--- config.mk ---
export PLATFORM = asap7
export DESIGN_NAME = stack_engine
export DESIGN_NICKNAME = d
export VERILOG_FILES = /design/src/rtl/stack_engine.sv
export SDC_FILE = /design/constraint.sdc
export NUM_CORES = 1
export LEC_CHECK = 0
export BUFFER_PORTS_ARGS = -buffer_cell BUFx2_ASAP7_75t_R
export CAP_MARGIN = 5
export CORE_ASPECT_RATIO = 2
export CORE_UTILIZATION = 66
export CORNER = BC
export CTS_CLUSTER_DIAMETER = 30
export DETAILED_ROUTE_END_ITERATION = 8
export HOLD_SLACK_MARGIN = 12.0
export PLACE_DENSITY = 0.95
export SYNTH_ARGS = -nofsm -noshare
export SYNTH_HDL_FRONTEND = slang
export SYNTH_SLANG_ARGS = --single-unit
--- constraint.sdc ---
# times in ps, capacitances in fF
create_clock -name clk -period 500 [get_ports clk]
set_input_delay 50 -clock clk [delete_from_list [all_inputs] [get_ports clk]]
set_output_delay 50 -clock clk [all_outputs]
set_load 0.5 [all_outputs]
--- src/rtl/stack_engine.sv ---
// Parametrised hardware stack with valid/ready op handshake, CALL/RET return-address support
// and a sticky ERROR state entered on overflow, underflow or a reserved opcode.
module stack_engine #(
  parameter int          WIDTH   = 32,
  parameter int          DEPTH   = 16,
  parameter logic [31:0] SP_BASE = 32'h0000_03FC
) (
  input  logic                     clk,
  input  logic                     rst,
  input  logic [2:0]               op,
  input  logic                     op_valid,
  output logic                     op_ready,
  input  logic [WIDTH-1:0]         din,
  input  logic [WIDTH-1:0]         npc,
  input  logic                     clr_err,
  output logic [WIDTH-1:0]         dout,
  output logic                     dout_valid,
  output logic                     pc_load,
  output logic [WIDTH-1:0]         pc_tgt,
  output logic [31:0]              sp,
  output logic [$clog2(DEPTH):0]   count,
  output logic                     full,
  output logic                     empty,
  output logic                     err,
  output logic [1:0]               err_code
);

  localparam int AW = $clog2(DEPTH);
  localparam int CW = AW + 1;

  localparam logic [2:0] OP_NOP  = 3'b000;
  localparam logic [2:0] OP_PUSH = 3'b001;
  localparam logic [2:0] OP_CALL = 3'b010;
  localparam logic [2:0] OP_POP  = 3'b011;
  localparam logic [2:0] OP_RET  = 3'b100;
  localparam logic [2:0] OP_REPL = 3'b101;

  typedef enum logic {IDLE, ERROR} state_t;

  state_t           state, state_next;
  logic [1:0]       err_code_next;
  logic             do_push, do_pop, do_ret, do_repl;
  logic [AW-1:0]    top;
  logic [WIDTH-1:0] push_data;
  logic [WIDTH-1:0] mem [DEPTH];

  assign op_ready  = (state == IDLE);
  assign err       = (state == ERROR);
  assign full      = (count == CW'(DEPTH));
  assign empty     = (count == '0);
  assign top       = count[AW-1:0] - 1'b1;
  assign push_data = (op == OP_CALL) ? npc : din;
  assign sp        = SP_BASE - {{(32-CW-2){1'b0}}, count, 2'b00};

  // Decode an accepted op; error cases leave the stack untouched and only move the FSM.
  always_comb begin
    state_next    = state;
    err_code_next = err_code;
    do_push       = 1'b0;
    do_pop        = 1'b0;
    do_ret        = 1'b0;
    do_repl       = 1'b0;
    case (state)
      IDLE: begin
        if (op_valid) begin
          case (op)
            OP_NOP: ;
            OP_PUSH, OP_CALL: begin
              if (full) begin
                state_next    = ERROR;
                err_code_next = 2'b01;
              end else begin
                do_push = 1'b1;
              end
            end
            OP_POP, OP_RET: begin
              if (empty) begin
                state_next    = ERROR;
                err_code_next = 2'b10;
              end else begin
                do_pop = 1'b1;
                do_ret = (op == OP_RET);
              end
            end
            OP_REPL: begin
              if (empty) begin
                state_next    = ERROR;
                err_code_next = 2'b10;
              end else begin
                do_repl = 1'b1;
              end
            end
            default: begin
              state_next    = ERROR;
              err_code_next = 2'b11;
            end
          endcase
        end
      end
      ERROR: begin
        if (clr_err) begin
          state_next    = IDLE;
          err_code_next = 2'b00;
        end
      end
      default: state_next = IDLE;
    endcase
  end

  always_ff @(posedge clk or negedge rst) begin
    if (!rst) begin
      state    <= IDLE;
      err_code <= 2'b00;
    end else begin
      state    <= state_next;
      err_code <= err_code_next;
    end
  end

  always_ff @(posedge clk or negedge rst) begin
    if (!rst) begin
      count      <= '0;
      dout       <= '0;
      dout_valid <= 1'b0;
      pc_load    <= 1'b0;
      pc_tgt     <= '0;
    end else begin
      dout_valid <= 1'b0;
      pc_load    <= 1'b0;
      if (do_push) begin
        count <= count + 1'b1;
      end
      if (do_pop) begin
        count      <= count - 1'b1;
        dout       <= mem[top];
        dout_valid <= 1'b1;
      end
      if (do_ret) begin
        pc_tgt  <= mem[top];
        pc_load <= 1'b1;
      end
      if (do_repl) begin
        dout       <= mem[top];
        dout_valid <= 1'b1;
      end
    end
  end

  // Storage is deliberately not reset; only count defines which entries are live.
  always_ff @(posedge clk) begin
    if (do_push) begin
      mem[count[AW-1:0]] <= push_data;
    end else if (do_repl) begin
      mem[top] <= din;
    end
  end

endmodule
Yosys cells after proc, flatten, opt, wreduce, memory -nomap -nowiden
Memories as Yosys holds them, arrays and structs flattened. Index checks and enable logic that the tools add are counted.

Bits in registers: 74. RAM bits: 512. Input bits: 71. Output and inout port bits: 109. Word-level logic and storage cells: 76. Memories: 1.

Memories: mem (depth 16, bits a word 32, rd ports 1, clocked after Yosys merged registers in 0, write ports 1, line 45) `logic [WIDTH-1:0] mem [DEPTH];`.

Add/sub/neg operators: 4. Equal/unequal tests: 11. Mux-type cells: 43. Bitwise logic cells: 1. Reduce and logical (&&, ||, !) cells: 9.

Operators by type and width (count): $mux W32 (4); $reduce_or A32 Y1 (1); $mux W1 (28); $sub A10 B7 Y11 const A (1); $mux W5 (2); $mux W2 (4); $eq A3 B2 Y1 const B (2); $eq A3 B3 Y1 const B (2); $ne A2 B2 Y1 const B (3); $pmux W2 S3 (1); $add A5 B1 Y5 const B (1); $eq A5 B5 Y1 const B (1); $logic_not A5 Y1 (1); $reduce_and A5 Y1 (1); $sub A5 B1 Y5 const B (1); $mux W4 (1); $pmux W2 S2 (1); $reduce_bool A2 Y1 (2); $reduce_or A2 Y1 (2); $sub A4 B1 Y4 const B (1); $eq A3 B1 Y1 const B (1); $logic_not A3 Y1 (1); $ne A3 B2 Y1 const B (1); $ne A3 B3 Y1 const B (1); other kinds (4) (4).

Longest topological paths before layout
Gate-level depths: netlist of the first run.

Depth in word-level cells: 10. Mapped depth: 13. Mapped depth without buffers: 9.

Worst setup path after synthesis of the first run
No wires, ideal clock.

Path kind: register to register. Start: reg count[3]. End: mem mem[13][19]. Setup time: 15.1 ps. Data arrival time: 292.0 ps. Required time: 484.9 ps. Setup slack: 192.9 ps. Cell stages (with the launch flop): 14. Period minus slack after synthesis: 307.1 ps. Cells stage by stage: DFFASRHQNx1 > BUFx6f > AND4x2 > NAND2x2 > INVx3 > OR5x2 > BUFx6f > OAI21x1 > AND3x1 > BUFx6f > BUFx6f > BUFx3 > AO21x1 > OA21x2.

Cells in the longest elaborated chain, start to end: 10.

RTL lines: from (decl) (line 21) `output logic [$clog2(DEPTH):0] count,`; from (signal assigned) (line 131) `count <= count + 1'b1;`; from (signal assigned) (line 134) `count <= count - 1'b1;`; $logic_not A5 Y1 * (line 50) `assign empty = (count == '0);`; named net empty (line 23) `output logic empty,`; $mux W1 * (line 86) `if (empty) begin`; $mux W1 * (line 66) `case (op)`; $mux W1 * (line 65) `if (op_valid) begin`; $mux W1 * (line 63) `case (state)`; $mux W1 * (line 153) `end else if (do_repl) begin`; $mux W1 * (line 151) `if (do_push) begin`; $mux W1 (not written as such) * (line 154) `mem[top] <= din;`; $reduce_or A32 Y1 (no line); $mux W32 (no line), or another cell as far along; to (decl) (line 45).

Mark *: on every way through the listed nets, which the timed path passes. The rest lies on a longest branch.

Worst setup path after layout of the first run
Start: reg count[1]. End: mem mem[11][5].

Cells in the longest elaborated chain, start to end: 10.

RTL lines (line): $logic_not A5 Y1 (50); $mux W1 (86); $mux W1 (66); $mux W1 (65); $mux W1 (63); $mux W1 (153); $mux W1 (151); $mux W1 (not written as such) (154); $reduce_or A32 Y1 (no line); $mux W32 (no line), or another cell as far along.

Several ways; a longest one is shown, not always the timed one.

==> results.cfg, run 1 <==
[run_status]
status = completed

[cts]
ctsHoldBuffers = 21
cts_setup_buffers = 0
clkTransAtPathRegs_ps = 18
cts-root-buf = BUFx8
ctsResizeCount = 0
cts_sinks = 586
htree_num_levels = 1
clockBufferDepth = 3
worstSkewPairLatency_ps = 77
numCtsBuffers = 26
tritoncts = done

[detailed_routing]
wl_per_cell_um = 3.11
vias = 29700
remaining_drc_errors = 0
drt-total-wl_um = 10200
avgViaCountPerCell = 9.03
dr.pass1.iters = 6
ant_nets = 0
drtIter0Drc = 769

[flow_run]
maxCapViolCount = 0

[grt]
grt.total_usage_pct = 16.4
gr-usage-m2_pct = 35.8
m3_usage_pct = 33.8
busiest_layer = M2
grt_pass1_vias = 26600
grt_pass1_wl_um = 15200
grt_max_degree = 93
grt-ovfl-total = 0
use_m4_pct = 5.00

[setup_path]
worstSetupPathType = register to register
regToRegEndpoint = mem[11][5]$_DFFE_PP_
cp-end-kind = register
r2r_slack_ps = 51
r2r_start = count[1]$_DFFE_PN0P_
cp.arrival_ps = 507
startpoint_type = register
crit_path_max_fanout = 92
cp.required_ps = 558
ff2ff_path_depth = 6

[floorplan]
initial_core_util_pct = 66.6
core_region_area_sq_um = 616
dieHeight_um = 37.2
num_io_pins = 180
fp.dieArea_sq_um = 731
core.rowCount = 130
fp.dieW_um = 19.6

[synthesis]
synth_area_leaders = DFFHQNx1 36%, AOI21x1 12%, AND3x1 8.0%
syn_avg_cell_area_sq_um = 0.138
synth.cell_area_sq_um = 410
synth_cells = 2971
synth_top_area_share_pct = 36.4
yosysMostFrequentCell = DFFHQNx1
synth-async-reset-ratio_pct = 12.6
yosysSeqAreaShare_pct = 43.3
ys_seq_elements = 586
synthFlopType = DFFHQNx1
yosysWarnings = 1
synthTopCellsByCount = 512 x DFFHQNx1, 423 x AOI21x1, 374 x AND3x1
yosysTopAreaCell = DFFHQNx1
synthDistinctLibCells = 41

[cells_and_area]
n_fill_cell = 2819
drive_gt1_share_pct = 28.8
multi_input_area_sq_um = 201
area_delta_synth_final_pct = 4.16
antenna_cells = 0
instances_no_fill = 3288
layout.nets = 3080
seqCellArea_sq_um = 177

[worst_hold_path]
min_to = mem[6][28]$_DFFE_PP_
hp-class = input pin to register
hold_depth = 3
min_from = din[28]

[timing]
timing.slew.headroom_pct = 11.4
drv_slew = 0
setup_viol = 0
hold_viol_final = 0
max_freq_ghz = 2.23
fin_crit_sh_pct = 89.9
layout_setup_ws_ps = 50.7
tightest_slew_ps = 283
fin_crit_ps = 449
tns_ps = 0
rsz0062_at_grt = false
whs_ps = 14.2
finalClockSkew_ps = 10.6

[power]
power_leakage_nw = 260
finalPower_mw = 8.72
pwr_density_cell_nw_per_um2 = 20400
ir_drop_mv = 8.84

[placement]
dp_cells = 3213
dp_slack_ps = 113
port_buffers = 152
dp_hpwl_um = 6750
place_congestion = 0.676
-- power by group --
group          switching [mW]  leakage (nW)  internal (mW)
Clock                   0.611          11.2          0.623
Combinational            1.96           171           1.78
Sequential              0.587          78.2           3.16
-- cell usage in the layout (no fill, tap or decap), types with 4 or more instances in the layout --
master,instances
NAND2x1,225
BUFx6f,18
BUFx3,37
OA211x2,37
AO32x1,15
AND4x1,5
AO22x1,4
OAI21x1,17
AO221x1,21
INVx3,6
AOI21x1,423
OA21x2,222
NOR2x1,13
AOI211x1,15
BUFx8,4
OA22x2,60
DFFHQNx1,512
OR5x2,5
XNOR2x2,8
OR2x2,7
INVx1,127
NAND2x2,7
TIEHIx1,77
BUFx16f,24
AND3x1,373
OA222x2,68
BUFx2,182
DFFASRHQNx1,74
TIELOx1,24
AND2x2,164
OR3x1,25
OAI22x1,7
AO21x1,192
-- layer usage --
| layer | wire length, um | up-vias | share of wire, % |
|---|---|---|---|
| M1 | - | 10400 | - |
| M2 | 2870 | 15900 | 28 |
| M3 | 5020 | 3051 | 49 |
| M4 | 1760 | 326 | 17 |
| M5 | 574 | 6 | 5.6 |
| M6 | 5 | 0 | 0.049 |
| M7 | 0 | - | 0 |
-- state kept, by name, summed over array words and instances, names as in the netlist --
signal / count
mem: 512
dout: 32
pc_tgt: 32
count: 5
err_code: 2
dout_valid: 1
err: 1
pc_load: 1
-- critical path, stage by stage (launching register included) --
cell	delay (ps)
DFFASRHQNx1	47
BUFx6f	28
BUFx3	59
OAI22x1	42
AND4x2	54
NAND2x2	60
AOI21x1	21
-- final cells by class --
type / instances / share of cell area [%]
timing repair buffer: 234 / 4.43
inverter: 129 / 1.33
clock inverter: 8 / 0.188
clock buffer: 40 / 2.54
multi-input combinational: 1930 / 47.2
tie: 101 / 1.03
tap: 260 / 1.78
sequential: 586 / 41.5
-- cell families after synthesis --
kind of cell    after synthesis  share of synthesized area, %
compound gates             1085                          30.6
fa+ha+maj                     1                        0.0498
other cells                   2                        0.0213
buf+inv                     453                          7.64
simple gates                836                          18.1
xor+xnor                      8                         0.313
flops                       586                          43.3
-- metrics by stage --
stage               util [%]  area, sq um
floorplan                  -          414
global placement        67.1          413
detailed placement      67.1          413
CTS                     69.2          427
global route            69.3          427
finish                  69.3          427
-- worst max-delay path by stage --
stage	start	endpoint	slack, ps
floorplan	count[3]$_DFFE_PN0P_	mem[13][19]$_DFFE_PP_	193
global route	count[1]$_DFFE_PN0P_	mem[15][27]$_DFFE_PP_	65
finish	count[1]$_DFFE_PN0P_	mem[11][5]$_DFFE_PP_	51
global placement	count[2]$_DFFE_PN0P_	mem[7][9]$_DFFE_PP_	118
CTS	count[2]$_DFFE_PN0P_	mem[7][3]$_DFFE_PP_	101
detailed placement	count[2]$_DFFE_PN0P_	mem[7][17]$_DFFE_PP_	113
(Power assumes the default switching activity.)
==> inputs of run 2 (changes only) <==
PLACE_DENSITY = 0.87   (was 0.95)
==> run 2 against run 1 <==
Worst setup slack improved by 26 ps. Clock skew shrank 1.8 ps. First-iteration DRC count up 9.8%. Largest power group is now combinational cells.
==> results.cfg, run 2 (synthesis results as in run 1) <==
[grt]
grt.total_usage_pct = 18.1
grt_max_degree = 86
grt-ovfl-total = 0
grt_pass1_vias = 26500
grt_pass1_wl_um = 16200

[cells_and_area]
layout.nets = 3085
layout_commonest_cell = DFFHQNx1
n_fill_cell = 3010
antenna_cells = 0
regMostFlops = mem
final_cell_mix = 512 x DFFHQNx1, 423 x AOI21x1, 373 x AND3x1
area_delta_synth_final_pct = 4.23
fin_util_pct = 69.4
reg_top3 = mem (512), dout (32), pc_tgt (32)
largest_reg_flops = 512
drive_gt1_share_pct = 28.9

[timing]
fin_crit_ps = 423
fin_crit_sh_pct = 84.6
setup_viol = 0
tns_ps = 0
tightest_slew_ps = 256
hold_viol_final = 0
finalClockSkew_ps = 8.81
timing.slew.headroom_pct = 19.9
rsz0062_at_grt = false
max_freq_ghz = 2.36
drv_slew = 0
layout_setup_ws_ps = 76.8

[cts]
htree_num_levels = 1
clkTransAtPathRegs_ps = 18
cts_sinks = 586
tritoncts = done
clockBufferDepth = 3
cts-root-buf = BUFx8
numCtsBuffers = 26
worstSkewPairLatency_ps = 78

[floorplan]
fp.dieArea_sq_um = 731
core.rowCount = 130
core_region_area_sq_um = 616
num_io_pins = 180
dieHeight_um = 37.2
initial_core_util_pct = 66.6
fp.dieW_um = 19.6

[detailed_routing]
wl_m4_um = 1910
wl_m3_um = 5740
ant_nets = 0
drt-total-wl_um = 11300
wl_per_cell_um = 3.44
dr.pass1.iters = 5
vias = 30200
avgViaCountPerCell = 9.16
remaining_drc_errors = 0
drtIter0Drc = 844
wl_m2_um = 3110

[setup_path]
cp-end-kind = register
cp.required_ps = 572
cp.arrival_ps = 495
worstSetupPathType = register to register
startpoint_type = register
crit_path_max_fanout = 73

[worst_hold_path]
hp-class = input pin to register

[power]
finalPower_mw = 8.76
power_leakage_nw = 262
pwr_density_cell_nw_per_um2 = 20500
ir_drop_mv = 6.78

[flow_run]
maxCapViolCount = 0

[placement]
dp_slack_ps = 107
port_buffers = 152
dp_hpwl_um = 7170
place_congestion = 0.644

[run_status]
status = completed
## run 2: through the flow
stage	instance area, sq um	hold WS [ps]	instances
2_1_floorplan	414	33.1	3070
3_3_place_gp	414	34.8	3225
3_5_place_dp	414	35.1	3225
4_1_cts	427	12.1	3293
5_1_grt	427	12.2	3293
6_report	427	15.5	3293
## run 2: cell type report
cell class                 count  area (sq um)  share of cell area (%)
tie                          101          4.42                    1.03
sequential                   586           177                    41.5
inverter                     129          5.69                    1.33
multi-input combinational   1930           201                    47.1
tap                          260          7.58                    1.77
clock inverter                11         0.919                   0.215
timing repair buffer         239          19.4                    4.54
clock buffer                  37          10.6                    2.47
## run 2: critical path, stage by stage, from the launching register on
cell         delay (ps)
DFFASRHQNx1          52
AND4x2               27
NAND2x2              17
INVx3                13
OR5x2                62
OAI21x1              24
AND2x4               36
BUFx3                51
AND3x1               43
AOI21x1               8
## run 2: what timing repair did
action	in CTS	in global routing
hold buffers	20	0
gates resized for setup	0	0
setup buffers	0	0
endpoints found under the hold margin	68	0
## run 2: per-layer routing
metal | global-route usage [%] | share of wire (%) | vias up
M1 | - | - | 10400
M2 | 38.4 | 27 | 16200
M3 | 39.3 | 51 | 3235
M4 | 5.25 | 17 | 359
M5 | 5.33 | 4.9 | 20
M6 | 0 | 0.12 | 2
M7 | 0 | 0 | -
## run 2: where the power goes
part / internal (mW) / switching, mW / total (mW)
clock: 0.615 / 0.627 / 1.24
combinational: 1.78 / 1.99 / 3.78
sequential: 3.16 / 0.586 / 3.74
total: 5.55 / 3.20 / 8.76
## run 2: worst paths after layout
check	startpoint	to	slack [ps]	cells past startpoint
setup / recovery	count[1]$_DFFE_PN0P_	mem[4][31]$_DFFE_PP_	77	9
hold / removal	din[7]	mem[10][7]$_DFFE_PP_	15	3
setup reg to reg	count[1]$_DFFE_PN0P_	mem[4][31]$_DFFE_PP_	77	9
hold reg to reg	mem[4][10]$_DFFE_PP_	mem[4][10]$_DFFE_PP_	35	1
max in group asynchronous	rst	pc_tgt[26]$_DFFE_PN0P_	355	3
min in group asynchronous	rst	pc_tgt[14]$_DFFE_PN0P_	17	2
==> inputs of run 3 (changes only) <==
CORE_UTILIZATION = 55   (was 66)
PLACE_DENSITY = 0.78   (was 0.87)
clock period = 380 ps   (was 500 ps; I/O delays follow)
==> run 3 against run 2 <==
Register-to-register slack got worse by 73 ps. Clock-buffer cell count fell by 2. Utilization is 10 points lower. Worst hold slack got worse by 1.8 ps. Via count decreased by 1.0%. Sequential power increased by 32%. Wire length grew 1.8%. Global-route usage down 2.5 points. Critical endpoint is now dout[9]$_DFFE_PN0P_. Worst setup slack worse by 73 ps. Non-clock buffer count is 121 higher. Fmax rose by 12%. Final area up 2.7%. Largest cell class unchanged.
==> results.cfg, run 3 (synthesis results as in run 1) <==
[cells_and_area]
final_cell_mix = 512 x DFFHQNx1, 423 x AOI21x1, 373 x AND3x1
finalInstanceArea_sq_um = 439
layout.nets = 3206
layout_commonest_cell = DFFHQNx1
area_delta_synth_final_pct = 7.01
instances_no_fill = 3438
reg_top3 = mem (512), dout (32), pc_tgt (32)
regMostFlops = mem
drive_gt1_share_pct = 31.7
antenna_cells = 0
fin_util_pct = 59.4
largest_reg_flops = 512

[cts]
numCtsBuffers = 26
htree_num_levels = 1
tritoncts = done
worstSkewPairLatency_ps = 79
cts_sinks = 586
clkTransAtPathRegs_ps = 19
cts-root-buf = BUFx8
cts_setup_buffers = 0
clockBufferDepth = 3

[timing]
finalClockSkew_ps = 8.50
whs_ps = 13.7
timing.slew.headroom_pct = 13.6
tightest_slew_ps = 277
max_freq_ghz = 2.66
drv_slew = 0
setup_viol = 0
hold_viol_final = 0
fin_crit_ps = 376
fin_crit_sh_pct = 99.0

[detailed_routing]
dr.pass1.iters = 4
vias = 29900
wl_m2_um = 3000
drt-total-wl_um = 11500
wl_m3_um = 6370
avgViaCountPerCell = 8.69
drtIter0Drc = 745
wl_m4_um = 1210
wl_per_cell_um = 3.35
ant_nets = 0
remaining_drc_errors = 0

[run_status]
status = completed

[grt]
gr-usage-m2_pct = 27.9
use_m4_pct = 2.69
m3_usage_pct = 36.7
busiest_layer = M3
grt-ovfl-total = 0
grt.total_usage_pct = 15.6
grt_max_degree = 78
grt_pass1_wl_um = 16700
grt_pass1_vias = 27300

[setup_path]
startpoint_type = register
cp.required_ps = 441
cp-end-kind = register
cp.arrival_ps = 437
startpoint = count[1]$_DFFE_PN0P_
r2r_start = count[1]$_DFFE_PN0P_
worstSetupPathType = register to register
crit_path_max_fanout = 77

[worst_hold_path]
hp-class = input pin to async pin

[power]
finalPower_mw = 11.7
power_leakage_nw = 271
pwr_density_cell_nw_per_um2 = 26600
ir_drop_mv = 10.4

[placement]
port_buffers = 152
dp_hpwl_um = 8330
place_area_sq_um = 420
place_congestion = 0.610
dp_cells = 3290

[floorplan]
fp.dieArea_sq_um = 865
dieHeight_um = 40.6
initial_core_util_pct = 55.5
num_io_pins = 180
fp.dieW_um = 21.3
core_region_area_sq_um = 739
core.rowCount = 142

[flow_run]
maxCapViolCount = 0
## run 3: cell count changes in the layout (fill, tap and decap cells not counted), sizes merged
cell,previous run,this run
INV,140,141
CKINVDC,0,1
BUF,276,395
## run 3: worst paths after layout
check                                  endpoint  slack (ps)  depth (start not counted)
min                         dout[0]$_DFFE_PN0P_          14                          5
max reg2reg                 dout[9]$_DFFE_PN0P_           4                          8
max in group asynchronous  count[1]$_DFFE_PN0P_         320                          6
min reg2reg                mem[4][11]$_DFFE_PP_          35                          1
min in group clk           mem[12][5]$_DFFE_PP_          16                          5
max                         dout[9]$_DFFE_PN0P_           4                          8
## run 3: layout make-up
type / instances / area (sq um)
Inverter: 129 / 5.70
Tap cell: 284 / 8.28
Multi-Input combinational cell: 1930 / 201
Fill cell: 3647 / 300
Clock inverter: 13 / 1.43
Timing Repair Buffer: 360 / 30.1
Sequential cell: 586 / 177
Tie cell: 101 / 4.42
Clock buffer: 35 / 9.96
## run 3: critical path, cell delays in order, from the launching register on
cell and delay [ps]:
DFFASRHQNx1 49, BUFx6f 29, BUFx3 65, AND2x2 27
AO21x1 20, OA222x2 27, AO21x1 22, OAI21x1 13
OA21x2 20
## run 3: metrics by stage
| step | worst slack (ps) | setup TNS [ps] |
|---|---|---|
| 2_1_floorplan | 72.9 | 0 |
| 3_3_place_gp | 28.8 | 0 |
| 3_5_place_dp | 21.4 | 0 |
| 4_1_cts | 21.3 | 0 |
| 5_1_grt | -0.165 | -0.278 |
| 6_report | 3.71 | 0 |
## run 3: what timing repair did
item                                    CTS  global route
gates resized for setup                   0             2
endpoints found under the hold margin   199             4
hold buffers                             97             3
endpoints found under the setup margin    0           111
## run 3: where the power goes
group | switching, mW | internal (mW) | total (mW)
clock | 0.836 | 0.770 | 1.61
combinational | 2.70 | 2.45 | 5.15
sequential | 0.768 | 4.15 | 4.92
total | 4.31 | 7.37 | 11.7
## run 3: per-layer routing
metal	share of wire, %	up-vias
M5	7.7	12
M4	10	386
M2	26	16400
M3	55	2401
M1	-	10600
M6	0.035	12
M7	0.50	-
